$ cat config.mk
export PLATFORM = asap7
export DESIGN_NAME = bcd_conv_arbiter
export DESIGN_NICKNAME = d
export VERILOG_FILES = /design/src/rtl/bcd_conv_arbiter.sv
export SDC_FILE = /design/constraint.sdc
export NUM_CORES = 1
export LEC_CHECK = 0
export BUFFER_PORTS_ARGS = -buffer_cell BUFx2_ASAP7_75t_R
export CAP_MARGIN = 15
export CORE_ASPECT_RATIO = 2
export CORE_MARGIN = 1
export CORE_UTILIZATION = 38
export CORNER = BC
export CTS_BUF_LIST = BUFx8_ASAP7_75t_R
export CTS_CLUSTER_SIZE = 25
export DETAILED_ROUTE_END_ITERATION = 10
export PLACE_DENSITY = 0.76
export SLEW_MARGIN = 20
export SYNTH_ARGS = -nofsm -noshare
export SYNTH_HDL_FRONTEND = slang
export SYNTH_SLANG_ARGS = --single-unit
$ cat constraint.sdc
# times in ps, capacitances in fF
create_clock -name clk_i -period 225 [get_ports clk_i]
set_input_delay 45 -clock clk_i [delete_from_list [all_inputs] [get_ports clk_i]]
set_output_delay 45 -clock clk_i [all_outputs]
set_load 3 [all_outputs]
$ cat src/rtl/bcd_conv_arbiter.sv
// Round-robin sequencer sharing one binary-to-decimal converter among NUM_REQ requesters.
// Optional converter self-check is built when BCD_CONV_CHECK_EN is defined; otherwise err_o is 0.
module bcd_conv_arbiter #(
    parameter int unsigned NUM_REQ  = 4,
    parameter int unsigned CONV_LAT = 1,
    parameter int unsigned ID_W     = $clog2(NUM_REQ)
) (
    input  logic                 clk_i,
    input  logic                 rst_ni,
    input  logic [NUM_REQ-1:0]   req_i,
    input  logic [NUM_REQ*8-1:0] bin_i,
    output logic [NUM_REQ-1:0]   gnt_o,
    output logic [7:0]           conv_bin_o,
    input  logic [7:0]           conv_dec_i [3],
    output logic                 rsp_valid_o,
    input  logic                 rsp_ready_i,
    output logic [ID_W-1:0]      rsp_id_o,
    output logic [7:0]           rsp_dec_o [3],
    output logic                 err_o
);

    localparam int unsigned CntW = (CONV_LAT > 1) ? $clog2(CONV_LAT) : 1;

    typedef enum logic [1:0] {StIdle, StConv, StResp} state_e;

    state_e              r_state;
    state_e              w_state_nxt;
    logic [ID_W-1:0]     r_last;
    logic [ID_W-1:0]     r_id;
    logic [CntW-1:0]     r_cnt;

    logic                w_arb;
    logic                w_sample;
    logic [NUM_REQ-1:0]  w_rot;
    logic [ID_W-1:0]     w_off;
    logic                w_found;
    logic [ID_W-1:0]     w_win;
    logic [NUM_REQ-1:0]  w_gnt;
    logic [7:0]          w_bin;

    // Rotate requests so bit 0 is the requester just after the last winner.
    assign w_rot = NUM_REQ'({req_i, req_i} >> (int'(r_last) + 1));

    always_comb begin
        w_off   = '0;
        w_found = 1'b0;
        for (int i = 0; i < NUM_REQ; i++) begin
            if (!w_found && w_rot[i]) begin
                w_found = 1'b1;
                w_off   = ID_W'(i);
            end
        end
        w_win = ID_W'((int'(r_last) + 1 + int'(w_off)) % NUM_REQ);
        w_gnt = '0;
        w_gnt[w_win] = 1'b1;
        w_bin = bin_i[{w_win, 3'b000} +: 8];
    end

    always_comb begin
        w_state_nxt = r_state;
        w_arb       = 1'b0;
        w_sample    = 1'b0;
        unique case (r_state)
            StIdle: begin
                if (|req_i) begin
                    w_arb       = 1'b1;
                    w_state_nxt = StConv;
                end
            end
            StConv: begin
                if (r_cnt == '0) begin
                    w_sample    = 1'b1;
                    w_state_nxt = StResp;
                end
            end
            StResp: begin
                if (rsp_ready_i) begin
                    if (|req_i) begin
                        w_arb       = 1'b1;
                        w_state_nxt = StConv;
                    end else begin
                        w_state_nxt = StIdle;
                    end
                end
            end
            default: w_state_nxt = StIdle;
        endcase
    end

    always_ff @(posedge clk_i or negedge rst_ni) begin
        if (!rst_ni) begin
            r_state <= StIdle;
        end else begin
            r_state <= w_state_nxt;
        end
    end

    always_ff @(posedge clk_i or negedge rst_ni) begin
        if (!rst_ni) begin
            gnt_o       <= '0;
            conv_bin_o  <= '0;
            rsp_valid_o <= 1'b0;
            rsp_id_o    <= '0;
            rsp_dec_o   <= '{default: '0};
            r_id        <= '0;
            r_last      <= ID_W'(NUM_REQ - 1);
            r_cnt       <= '0;
        end else begin
            gnt_o <= w_arb ? w_gnt : '0;
            if (w_arb) begin
                conv_bin_o <= w_bin;
                r_id       <= w_win;
                r_last     <= w_win;
                r_cnt      <= CntW'(CONV_LAT - 1);
            end else if (r_state == StConv && r_cnt != '0) begin
                r_cnt <= r_cnt - 1'b1;
            end
            if (w_sample) begin
                rsp_valid_o <= 1'b1;
                rsp_id_o    <= r_id;
                rsp_dec_o   <= conv_dec_i;
            end else if (r_state == StResp && rsp_ready_i) begin
                rsp_valid_o <= 1'b0;
            end
        end
    end

`ifdef BCD_CONV_CHECK_EN
    logic [15:0] w_sum;
    logic        w_bad;

    always_comb begin
        w_sum = 16'(conv_dec_i[2]) * 16'd100 + 16'(conv_dec_i[1]) * 16'd10
              + 16'(conv_dec_i[0]);
        w_bad = (conv_dec_i[2] > 8'd2) || (conv_dec_i[1] > 8'd9) || (conv_dec_i[0] > 8'd9)
             || (w_sum != 16'(conv_bin_o));
    end

    always_ff @(posedge clk_i or negedge rst_ni) begin
        if (!rst_ni) begin
            err_o <= 1'b0;
        end else if (w_sample && w_bad) begin
            err_o <= 1'b1;
        end
    end
`else
    assign err_o = 1'b0;
`endif

endmodule

# == Yosys cells after proc, flatten, opt, wreduce, memory -nomap -nowiden ==
# Index checks and enable logic that the tools add are counted.
# totals
regBits,46
input_bits,63
out_inout_bits,40
# classes
n_addsub,4
order_cmp,2
n_eq_ne,5
n_shift,2
muxes,23
n_reduce_logical,14
# ops
cell,count
32-bit by 6-bit indexed part select with 8-bit output,1
1-bit 2-to-1 mux,14
2-bit 2-to-1 mux,5
8-bit by 3-bit right shift with 4-bit output,1
1-bit logical AND,6
"2-bit inequality test, second input constant",3
2-bit case mux with 3 select lines,1
4-bit 2-to-1 mux,1
2-bit nonzero test,2
4-bit OR reduction,1
"2-bit by 1-bit adder with 3-bit output, second input constant",1
1-bit logical NOT,3
"2-bit by 3-bit less-than comparator with 1-bit output, second input constant",1
3-bit AND reduction,1
"2-bit by 1-bit adder with 2-bit output, second input constant",1
2-bit adder,1
1-bit demux with 2-bit select,1
"2-bit by 1-bit equality test with 1-bit output, second input constant",1
"2-bit equality test, second input constant",1
"2-bit by 1-bit >= comparator with 1-bit output, second input constant",1
2-bit logical NOT,1
1-bit case mux with 2 select lines,1
"1-bit subtractor, second input constant",1

# == Logic depth before layout (Yosys ltp) ==
# Gate-level depths: netlist (run 1).
# logic_depth
depth_word,18
depth_mapped,8
depth_no_buf,6

# == Worst setup path after synthesis (run 1) ==
# OpenSTA, ideal clock, no wires.
# synth_timing
path_type,flip-flop to flip-flop
start,register r_last[1]
end,register conv_bin_o[0]
setup_ps,14.8
arrival_time_ps,186.2
setup_slack_ps,24.0
stages_incl_launch_ff,8
path_buffers,1
period_less_slack_ps,201.0
path_cell_list,DFFASRHQNx1 -> INVx1 -> AO22x1 -> AO22x2 -> NOR2x1 -> BUFx4f -> AO21x1 -> AO221x2
# synth_between
elab_chain_cells,14
word_cells_on_any_way,17
cone_classes,3 x add/sub; 2 x shift; 6 x mux; 6 x reduce/logical
# synth_rtl
element,line,rtl
start: declaration,28,logic [ID_W-1:0] r_last;
start signal: assignment,106,r_last <= ID_W'(NUM_REQ - 1);
start signal: assignment,113,r_last <= w_win;
2-bit by 1-bit adder with 3-bit output,42,"assign w_rot = NUM_REQ'({req_i, req_i} >> (int'(r_last) + 1));"
8-bit by 3-bit right shift with 4-bit output,42,
1-bit 2-to-1 mux,48,if (!w_found && w_rot[i]) begin
1-bit logical NOT,48,
1-bit logical AND,48,
1-bit 2-to-1 mux,48,
1-bit logical NOT,48,
1-bit logical AND,48,
1-bit 2-to-1 mux,48,
1-bit logical NOT,48,
1-bit logical AND,48,
2-bit 2-to-1 mux,48,
2-bit adder (*),53,w_win = ID_W'((int'(r_last) + 1 + int'(w_off)) % NUM_REQ);
32-bit by 6-bit indexed part select with 8-bit output (*),56,"w_bin = bin_i[{w_win, 3'b000} +: 8];"
end signal: assignment,111,conv_bin_o <= w_bin;
end: declaration,13,"output logic [7:0] conv_bin_o,"
# Mark *: on every way between the ends. The rest lies on a longest branch, timed or not.
# A chain may end at the register's enable or synchronous reset.

# == Worst setup path after layout (run 1) ==
# layout_timing
start,register r_last[1]
end,register conv_bin_o[7]
# Same word-level chain as after synthesis.

==> impl_metrics.env, run 1 <==
export IMPL_via_count=2780
export IMPL_worstMarginPinSlew_ps=124
export IMPL_ctsHoldBuffers=0
export IMPL_wl_m4_um=70
export IMPL_path_class="reg -> reg"
export IMPL_start_kind="flop"
export IMPL_powerDensity_nw_per_um2=38000
export IMPL_synth_comb_area_leader="compound AO/OA/AOI/OAI gates"
export IMPL_ir_worst_vdd_mv=6.62
export IMPL_p_int_mw=1.16
export IMPL_drive_gt1_share_pct=47.7
export IMPL_yosys_area_share_simple_pct=16.2
export IMPL_maxCapViolCount=0
export IMPL_synth_seq_cells=46
export IMPL_antenna_cells=0
export IMPL_io_pins=103
export IMPL_cpLargestDelayFamily="compound AO/OA/AOI/OAI gates"
export IMPL_grt_max_degree=37
export IMPL_die_h_um=15.7
export IMPL_combPwrFrac_pct=56.4
export IMPL_wl_um=746
export IMPL_cts_clk_slew_worst_paths_ps=12
export IMPL_initial_core_util_pct=39.0
export IMPL_clk_latency_ps=37
export IMPL_place_ws_ps=15.9
export IMPL_place_congestion=0.528
export IMPL_tns_ps=0
export IMPL_wire_per_inst_um=1.47
export IMPL_viasPerCell=5.46
export IMPL_io_buffers=101
export IMPL_critPathMaxStageDelay_ps=59
export IMPL_wl_m2_um=223
export IMPL_period_minus_slack_ps=210
export IMPL_seqPwrFrac_pct=31.6
export IMPL_outcome="finished, final reports clean"
export IMPL_synthArstFlopShare_pct=100
export IMPL_ys_top_cells_by_count="49 x INVx1, 46 x DFFASRHQNx1, 37 x AND2x2, 37 x AO21x1, 24 x OA21x2"
export IMPL_worst_endpoint_required_ps=257
export IMPL_yosysUniqueCellTypes=30
export IMPL_cts_tree="done"
export IMPL_synth_area_sq_um=35.8
export IMPL_cp_data_arrival_time_ps=242
export IMPL_ys_seq_area_share_pct=48.7
export IMPL_numClockSinks=46
export IMPL_dp_final_hpwl_um=613
export IMPL_critPathCaptureType="flop"
export IMPL_grtUsageTotal_pct=6.84
export IMPL_maxSlewHeadroom_pct=61.3
export IMPL_clockRootBuffer="BUFx8"
export IMPL_crit_chain="INVx1, AO22x1, AO22x2, BUFx6f, OR3x4, OA21x2, AO221x2"
export IMPL_row_count=50
export IMPL_core_area_sq_um=91.9
export IMPL_yosys_cell_count_top_type="INVx1"
export IMPL_synthXorXnorAreaFrac_pct=0.448
export IMPL_cp_max_fo=15
export IMPL_drtPass1Iterations=3
export IMPL_path_buf_inv=2
export IMPL_ys_warn_count=1
export IMPL_slowest_stage="DFFASRHQNx1"
export IMPL_dr_wl_m3_um=386
export IMPL_synth_flop_cell="DFFASRHQNx1"
export IMPL_ctsResizeCount=0
export IMPL_drc=0
export IMPL_cts_buffers=5
export IMPL_rsz0062_at_grt="no"
export IMPL_fin_nets=471
export IMPL_setup_viol=0
export IMPL_synth_compound_area_share_pct=24.4
export IMPL_setup_ws_ps=15.0
export IMPL_synth_top_area_share_pct=48.7
export IMPL_grt_pass1_vias=2829
export IMPL_drtAntennaViolNets=0
export IMPL_cts_buffer_depth=2
export IMPL_max_freq_mhz=4760
export IMPL_hp_class="in -> async"
export IMPL_syn_mean_instance_area_sq_um=0.137
export IMPL_hold_violations=0
export IMPL_finClkSkew_ps=1.56
export IMPL_ys_top_cells_by_area="DFFASRHQNx1 49%, AND2x2 9.0%, AO21x1 9.0%, OA21x2 6.8%, INVx1 6.0%"
export IMPL_grt_overflow_total=0
export IMPL_drt_iter0_markers=17
export IMPL_cts_setup_buffers=0
export IMPL_htreeDepth=2
export IMPL_swShare_pct=37.5
export IMPL_fin_crit_sh_pct=93.3
export IMPL_synthCells=261
export IMPL_synth_fa_ha_area_share_pct=0
export IMPL_grt_pass1_wl_um=1230
export IMPL_p_leak_nw=22.9
export IMPL_syn_to_final_growth_pct=36.1
export IMPL_power_switching_mw=0.694
export IMPL_die_x_um=8.86
export IMPL_report_final_slew_viol_count=0
export IMPL_yosysTopAreaCell="DFFASRHQNx1"
export IMPL_design_die_area_sq_um=139
export IMPL_power_frac_clock_pct=12.0
## stage by stage
| step | cell area [sq um] | hold slack [ps] | cells | total power [mW] | utilization [%] |
|---|---|---|---|---|---|
| after floorplan | 37.8 | 19.2 | 306 | 1.40 | - |
| after global placement | 47.6 | 40.9 | 501 | 1.63 | 51.8 |
| after detailed placement | 47.6 | 41.1 | 501 | 1.64 | 51.8 |
| after CTS | 48.7 | 26.6 | 509 | 1.86 | 53.0 |
| after global routing | 48.7 | 25.7 | 509 | 1.92 | 53.0 |
| final | 48.7 | 24.8 | 509 | 1.85 | 53.0 |
## power by group through the flow
stage                     combinational, mW  clock, mW  sequential (mW)
after CTS                              1.05      0.226            0.585
after global routing                   1.09      0.235            0.592
after detailed placement               1.05          0            0.592
after global placement                 1.04          0            0.590
final                                  1.04      0.222            0.585
after floorplan                       0.825          0            0.578
## layout by cell type, fill, tap and decap left out, types with 4 or more instances in the layout
cell type and instances:
BUFx2 101, INVx1 50, DFFASRHQNx1 46, TIEHIx1 46, AO21x1 37, AND2x2 37, OA21x2 24, NOR2x1 8
BUFx3 7, OR3x1 6, AO221x2 6, BUFx8 6, NAND2x1 5, OR3x4 4
## final cells by class
class / count / area (sq um)
Clock buffer: 6 / 1.05
Clock inverter: 2 / 0.102
Fill cell: 523 / 43.1
Inverter: 50 / 2.22
Multi-Input combinational cell: 148 / 14.7
Sequential cell: 46 / 17.4
Tap cell: 100 / 2.92
Tie cell: 47 / 2.06
Timing Repair Buffer: 110 / 8.27
## final timing paths
path,start,end,slack [ps],cells past startpoint
setup / recovery,r_last[1],conv_bin_o[7],15,7
hold / removal,rst_ni,rsp_dec_o[23],25,1
setup reg to reg,r_last[1],conv_bin_o[7],15,7
hold reg to reg,rsp_valid_o,rsp_valid_o,42,1
min in group clk_i,bin_i[2],conv_bin_o[2],27,3
max in group asynchronous,rst_ni,rsp_dec_o[20],139,2
## kinds of logic (layout without fill, tap and decap cells)
group                  after synthesis  count (layout)
AO/OA/AOI/OAI                       83              83
buffers and inverters               65             168
AND/OR/NAND/NOR                     64              64
flip-flops                          46              46
other                                2              47
XOR/XNOR                             1               1
## sequential cells by signal, indices dropped and copies added, names as in the netlist
register	cells
rsp_dec_o	24
conv_bin_o	8
gnt_o	4
r_id	2
r_last	2
r_state	2
rsp_id_o	2
r_cnt	1
rsp_valid_o	1
## per-layer routing
| metal | GRT usage, % | up-vias | share of wire [%] |
|---|---|---|---|
| M7 | 0 | - | 0 |
| M6 | 0 | 0 | 0 |
| M5 | 3.71 | 0 | 8.6 |
| M4 | 2.63 | 55 | 9.4 |
| M3 | 15.4 | 154 | 52 |
| M2 | 11.5 | 1486 | 30 |
| M1 | - | 1085 | - |
Note: power is estimated with default switching activity, not from simulation.
==> inputs of run 2 (changes only) <==
--- a/config.mk
+++ b/config.mk
@@ -7,8 +7,7 @@
 export LEC_CHECK = 0
 export BUFFER_PORTS_ARGS = -buffer_cell BUFx2_ASAP7_75t_R
 export CAP_MARGIN = 15
-export CORE_ASPECT_RATIO = 2
-export CORE_MARGIN = 1
+export CORE_ASPECT_RATIO = 1.25
 export CORE_UTILIZATION = 38
 export CORNER = BC
 export CTS_BUF_LIST = BUFx8_ASAP7_75t_R
==> impl_metrics.env, run 2 (same netlist as run 1, synthesis figures left out) <==
export IMPL_hold_violations=0
export IMPL_crit_chain="XNOR2x2, OA21x2, OR3x1, NOR2x1, AO221x2"
export IMPL_power_switching_mw=0.691
export IMPL_clockRootBuffer="BUFx8"
export IMPL_cts_buffers=5
export IMPL_maxSlewHeadroom_pct=65.0
export IMPL_viasPerCell=5.55
export IMPL_cp_data_arrival_time_ps=238
export IMPL_setup_viol=0
export IMPL_largest_register_ffs=24
export IMPL_period_minus_slack_ps=215
export IMPL_combPwrFrac_pct=56.7
export IMPL_worstMarginPinSlew_ps=112
export IMPL_rsz0062_at_grt="no"
export IMPL_layout_commonest_cell="BUFx2"
export IMPL_reg2reg_depth=5
export IMPL_clk_latency_ps=37
export IMPL_design_die_area_sq_um=137
export IMPL_grt_pass1_wl_um=1180
export IMPL_rr_startpoint="r_last[0]"
export IMPL_powerDensity_nw_per_um2=38100
export IMPL_htreeDepth=2
export IMPL_wire_per_inst_um=1.48
export IMPL_hp_class="in -> async"
export IMPL_maxCapViolCount=0
export IMPL_grt_pass1_vias=2651
export IMPL_ir_worst_vdd_mv=9.46
export IMPL_wl_um=721
export IMPL_die_x_um=10.7
export IMPL_drtAntennaViolNets=0
export IMPL_report_final_slew_viol_count=0
export IMPL_core_area_sq_um=91.0
export IMPL_critPathCaptureType="flop"
export IMPL_io_pins=103
export IMPL_drive_gt1_share_pct=47.9
export IMPL_p_leak_nw=22.9
export IMPL_r2r_end="conv_bin_o[5]"
export IMPL_power_frac_clock_pct=11.3
export IMPL_antenna_cells=0
export IMPL_cp_max_fo=11
export IMPL_swShare_pct=37.8
export IMPL_grt_overflow_total=0
export IMPL_ctsHoldBuffers=0
export IMPL_fin_nets=471
export IMPL_cts_buffer_depth=2
export IMPL_drt_iter0_markers=39
export IMPL_ctsResizeCount=0
export IMPL_max_freq_mhz=4660
export IMPL_seqPwrFrac_pct=32.0
export IMPL_place_inst=479
export IMPL_grt_max_degree=33
export IMPL_dp_final_hpwl_um=594
export IMPL_outcome="finished, final reports clean"
export IMPL_p_int_mw=1.14
export IMPL_place_congestion=0.520
export IMPL_via_count=2701
export IMPL_regMostFlops="rsp_dec_o"
export IMPL_critPathMaxStageDelay_ps=67
export IMPL_numClockSinks=46
export IMPL_row_count=39
export IMPL_cts_setup_buffers=0
export IMPL_io_buffers=101
export IMPL_initial_core_util_pct=39.3
export IMPL_finalNonFillerCells=487
export IMPL_total_power_mw=1.83
export IMPL_tns_ps=0
export IMPL_die_h_um=12.9
export IMPL_reg_top3="rsp_dec_o (24), conv_bin_o (8), gnt_o (4)"
export IMPL_path_class="reg -> reg"
export IMPL_layout_common_cells="101 x BUFx2, 49 x INVx1, 46 x DFFASRHQNx1, 46 x TIEHIx1"
export IMPL_nFillCells=500
export IMPL_fin_crit_sh_pct=95.5
export IMPL_syn_to_final_growth_pct=34.1
export IMPL_finClkSkew_ps=1.64
export IMPL_cts_clk_slew_worst_paths_ps=13
export IMPL_ff2ff_setup_slack_ps=10
export IMPL_cts_tree="done"
export IMPL_grtUsageTotal_pct=6.57
export IMPL_slowest_stage="DFFASRHQNx1"
export IMPL_worst_endpoint_required_ps=248
export IMPL_drtPass1Iterations=4
export IMPL_drc=0
export IMPL_start_kind="flop"
==> run 2: layer usage <==
metal | GRT usage, % | wire, um
M7 | 0 | 0
M6 | 0 | 0
M5 | 2.82 | 40
M4 | 3.42 | 90
M3 | 13.2 | 341
M2 | 12.9 | 249
==> run 2: worst max path at each step <==
stage	from	endpoint	slack (ps)	cells after the start
after floorplan	r_last[1]	conv_bin_o[0]	24	7
after global placement	req_i[2]	conv_bin_o[0]	13	8
after detailed placement	req_i[2]	conv_bin_o[7]	10	8
after CTS	r_last[0]	conv_bin_o[5]	10	5
after global routing	r_last[0]	conv_bin_o[5]	4	5
final	r_last[0]	conv_bin_o[5]	10	5
==> run 2: area by class of cell <==
type	count	area, sq um	share of cell area, %
Clock inverter	3	0.190	0.395
Tap cell	78	2.27	4.74
Sequential cell	46	17.4	36.3
Tie cell	47	2.06	4.28
Clock buffer	5	0.875	1.82
Multi-Input combinational cell	148	14.7	30.6
Inverter	50	2.22	4.62
Timing Repair Buffer	110	8.27	17.2
==> run 2: through the flow <==
| step | worst slack (ps) | utilization (%) | hold slack (ps) | cell area, sq um |
|---|---|---|---|---|
| 2_1_floorplan | 24.0 | - | 19.2 | 37.8 |
| 3_3_place_gp | 12.8 | 51.6 | 41.2 | 46.9 |
| 3_5_place_dp | 10.3 | 51.6 | 41.4 | 46.9 |
| 4_1_cts | 10.3 | 52.8 | 25.7 | 48.0 |
| 5_1_grt | 3.74 | 52.8 | 23.3 | 48.0 |
| 6_report | 10.2 | 52.8 | 22.3 | 48.0 |
==> run 2: critical path, delay by kind of cell, from the launching register on <==
kind             cells  cell delay, ps
XOR/XNOR             1              33
flip-flops           1              67
AO/OA/AOI/OAI        2              48
AND/OR/NAND/NOR      2              50
==> run 2: power by group through the flow <==
stage / sequential (mW) / combinational, mW / clock (mW)
2_1_floorplan: 0.578 / 0.825 / 0
3_3_place_gp: 0.591 / 1.04 / 0
3_5_place_dp: 0.593 / 1.05 / 0
4_1_cts: 0.586 / 1.05 / 0.211
5_1_grt: 0.592 / 1.09 / 0.221
6_report: 0.585 / 1.04 / 0.207
==> inputs of run 3 (changes only) <==
--- a/config.mk
+++ b/config.mk
@@ -5,6 +5,7 @@
 export SDC_FILE = /design/constraint.sdc
 export NUM_CORES = 1
 export LEC_CHECK = 0
+export ABC_AREA = 1
 export BUFFER_PORTS_ARGS = -buffer_cell BUFx2_ASAP7_75t_R
 export CAP_MARGIN = 15
 export CORE_ASPECT_RATIO = 1.25
@@ -13,7 +14,7 @@
 export CTS_BUF_LIST = BUFx8_ASAP7_75t_R
 export CTS_CLUSTER_SIZE = 25
 export DETAILED_ROUTE_END_ITERATION = 10
-export PLACE_DENSITY = 0.76
+export PLACE_DENSITY = 0.74
 export SLEW_MARGIN = 20
 export SYNTH_ARGS = -nofsm -noshare
 export SYNTH_HDL_FRONTEND = slang
==> impl_metrics.env, run 3 <==
export IMPL_worstMarginPinSlew_ps=76.3
export IMPL_path_class="reg -> reg"
export IMPL_rr_startpoint="r_last[0]"
export IMPL_die_x_um=11.6
export IMPL_total_power_mw=2.80
export IMPL_clk_latency_ps=36
export IMPL_fin_nets=588
export IMPL_regMostFlops="rsp_dec_o"
export IMPL_antenna_cells=0
export IMPL_design_die_area_sq_um=162
export IMPL_synth_compound_area_share_pct=18.7
export IMPL_wl_um=906
export IMPL_die_h_um=14.0
export IMPL_hold_violations=0
export IMPL_max_freq_mhz=4150
export IMPL_io_pins=103
export IMPL_reg_top3="rsp_dec_o (24), conv_bin_o (8), gnt_o (4)"
export IMPL_report_final_slew_viol_count=0
export IMPL_synth_comb_area_leader="simple AND/OR/NAND/NOR gates"
export IMPL_yosysUniqueCellTypes=23
export IMPL_syn_to_final_growth_pct=38.5
export IMPL_cts_tree="done"
export IMPL_ys_top_cells_by_count="63 x INVx1, 49 x NAND2x1, 46 x DFFASRHQNx1"
export IMPL_largest_register_ffs=24
export IMPL_grt_pass1_vias=3311
export IMPL_finClkSkew_ps=1.65
export IMPL_grt_pass1_wl_um=1480
export IMPL_place_inst=600
export IMPL_drive_gt1_share_pct=37.3
export IMPL_io_buffers=101
export IMPL_drtPass1Iterations=4
export IMPL_drt_iter0_markers=40
export IMPL_syn_mean_instance_area_sq_um=0.129
export IMPL_wire_per_inst_um=1.48
export IMPL_synthCells=339
export IMPL_cp_data_arrival_time_ps=265
export IMPL_finalNonFillerCells=614
export IMPL_maxSlewHeadroom_pct=76.2
export IMPL_place_congestion=0.521
export IMPL_drtAntennaViolNets=0
export IMPL_r2r_end="conv_bin_o[0]"
export IMPL_grt_max_degree=27
export IMPL_period_minus_slack_ps=241
export IMPL_fin_crit_sh_pct=107
export IMPL_synth_area_sq_um=43.8
export IMPL_ys_top_cells_by_area="DFFASRHQNx1 40%, NAND2x1 9.8%, OAI21x1 6.4%, INVx1 6.3%, AO21x1 6.0%"
export IMPL_cts_buffers=5
export IMPL_grt_overflow_total=0
export IMPL_numClockSinks=46
export IMPL_setup_viol=15
export IMPL_grtUsageTotal_pct=6.94
export IMPL_synth_fa_ha_area_share_pct=0
export IMPL_htreeDepth=2
export IMPL_layout_commonest_cell="BUFx2"
export IMPL_ys_seq_area_share_pct=39.8
export IMPL_yosys_area_share_simple_pct=31.1
export IMPL_powerDensity_nw_per_um2=46100
export IMPL_rsz0062_at_grt="yes"
export IMPL_synth_seq_cells=46
export IMPL_synthXorXnorAreaFrac_pct=0
export IMPL_violations="negative setup slack"
export IMPL_outcome="finished with violations"
export IMPL_synthArstFlopShare_pct=100
export IMPL_layout_common_cells="101 x BUFx2, 64 x INVx1, 46 x DFFASRHQNx1, 46 x TIEHIx1"
export IMPL_ys_warn_count=1
export IMPL_drc=0
export IMPL_initial_core_util_pct=38.6
export IMPL_cp_max_fo=8
export IMPL_row_count=44
export IMPL_clockRootBuffer="BUFx8"
export IMPL_yosys_cell_count_top_type="INVx1"
export IMPL_ir_worst_vdd_mv=11.5
export IMPL_viasPerCell=5.50
export IMPL_worst_endpoint_required_ps=249
export IMPL_maxCapViolCount=0
export IMPL_final_core_util_pct=53.4
export IMPL_synth_top_area_share_pct=39.8
export IMPL_synth_flop_cell="DFFASRHQNx1"
export IMPL_via_count=3375
export IMPL_reg2reg_depth=12
export IMPL_start_kind="flop"
export IMPL_p_leak_nw=31.5
export IMPL_cts_buffer_depth=2
export IMPL_yosysTopAreaCell="DFFASRHQNx1"
export IMPL_critPathCaptureType="flop"
export IMPL_ff2ff_setup_slack_ps=-16
export IMPL_cts_clk_slew_worst_paths_ps=13
export IMPL_core_area_sq_um=114
export IMPL_setup_ws_ps=-15.9
export IMPL_hp_class="in -> async"
export IMPL_dp_final_hpwl_um=751
==> run 3: changes by cell type in the layout (fill, tap and decap cells not counted), sizes merged, moves of 20 or more <==
cell / before / now
NAND2: 5 / 67
BUF: 115 / 153
AND2: 37 / 2
AND3: 2 / 27
OAI21: 2 / 24
OA21: 24 / 3
NOR2: 8 / 28
==> run 3: kinds of logic after synthesis <==
logic type,after synthesis
buffers and inverters,79
other,2
AND/OR/NAND/NOR,134
AO/OA/AOI/OAI,78
flip-flops,46
==> run 3: worst max-delay path, cell delays in order (launching register included) <==
cell and delay [ps]:
DFFASRHQNx1 46, BUFx6f 21, BUFx6f 16, NOR2x1 11, OAI21x1 8, NAND2x1 15
NAND2x1 13, AOI21x1 26, OAI21x1 15, AOI21x1 12, BUFx6f 19, AOI21x1 12
NAND2x2 10
==> run 3: report_power, final <==
group / internal, mW / switching [mW] / leakage, nW / total (mW)
sequential: 0.514 / 0.0638 / 5.22 / 0.578
clock: 0.105 / 0.100 / 0.843 / 0.205
combinational: 0.853 / 1.16 / 25.4 / 2.01
==> run 3: worst max path at each step <==
stage	startpoint	end	slack, ps	depth (start not counted)
after detailed placement	r_last[0]	conv_bin_o[0]	-22	12
after floorplan	r_last[0]	conv_bin_o[0]	-23	13
after global routing	r_last[0]	conv_bin_o[0]	-24	12
final	r_last[0]	conv_bin_o[0]	-16	12
after global placement	r_last[0]	conv_bin_o[0]	-19	12
after CTS	r_last[0]	conv_bin_o[6]	-14	13
==> run 3: final cells by class <==
| class | instances | area [sq um] |
|---|---|---|
| clock inverters | 3 | 0.160 |
| repair buffers | 148 | 12.1 |
| multi-input cells | 212 | 22.6 |
| fillers | 594 | 52.9 |
| inverters | 65 | 2.96 |
| well taps | 88 | 2.57 |
| clock buffers | 5 | 0.875 |
| tie cells | 47 | 2.06 |
| flip-flops and latches | 46 | 17.4 |
==> run 3: routing by layer <==
metal  routed length (um)  up-vias  part of all wire, %  track usage, %
M6                      0        0                    0               0
M3                    465      165                   51            15.0
M2                    313     1786                   35            14.2
M7                      0        -                    0               0
M5                     40        0                  4.4            1.93
M4                     87       48                  9.6            2.53
M1                      -     1376                    -               -
==> run 3: repair_timing <==
action,4_1_cts,5_1_grt
hold buffers,0,0
setup endpoints to repair,16,16
hold endpoints to repair,0,0
setup buffers,4,1
resized for setup,14,2
pin swaps,34,12
gates cloned,1,0
==> run 3: metrics by stage <==
step / setup slack (ps) / instance area [sq um] / setup TNS (ps) / hold slack (ps)
finish: -15.9 / 60.7 / -163 / 18.3
global route: -23.6 / 60.7 / -276 / 17.6
CTS: -13.5 / 60.5 / -127 / 18.1
detailed placement: -22.0 / 58.4 / -258 / 39.1
global placement: -19.4 / 58.4 / -234 / 38.4
floorplan: -23.2 / 45.8 / -256 / 19.2
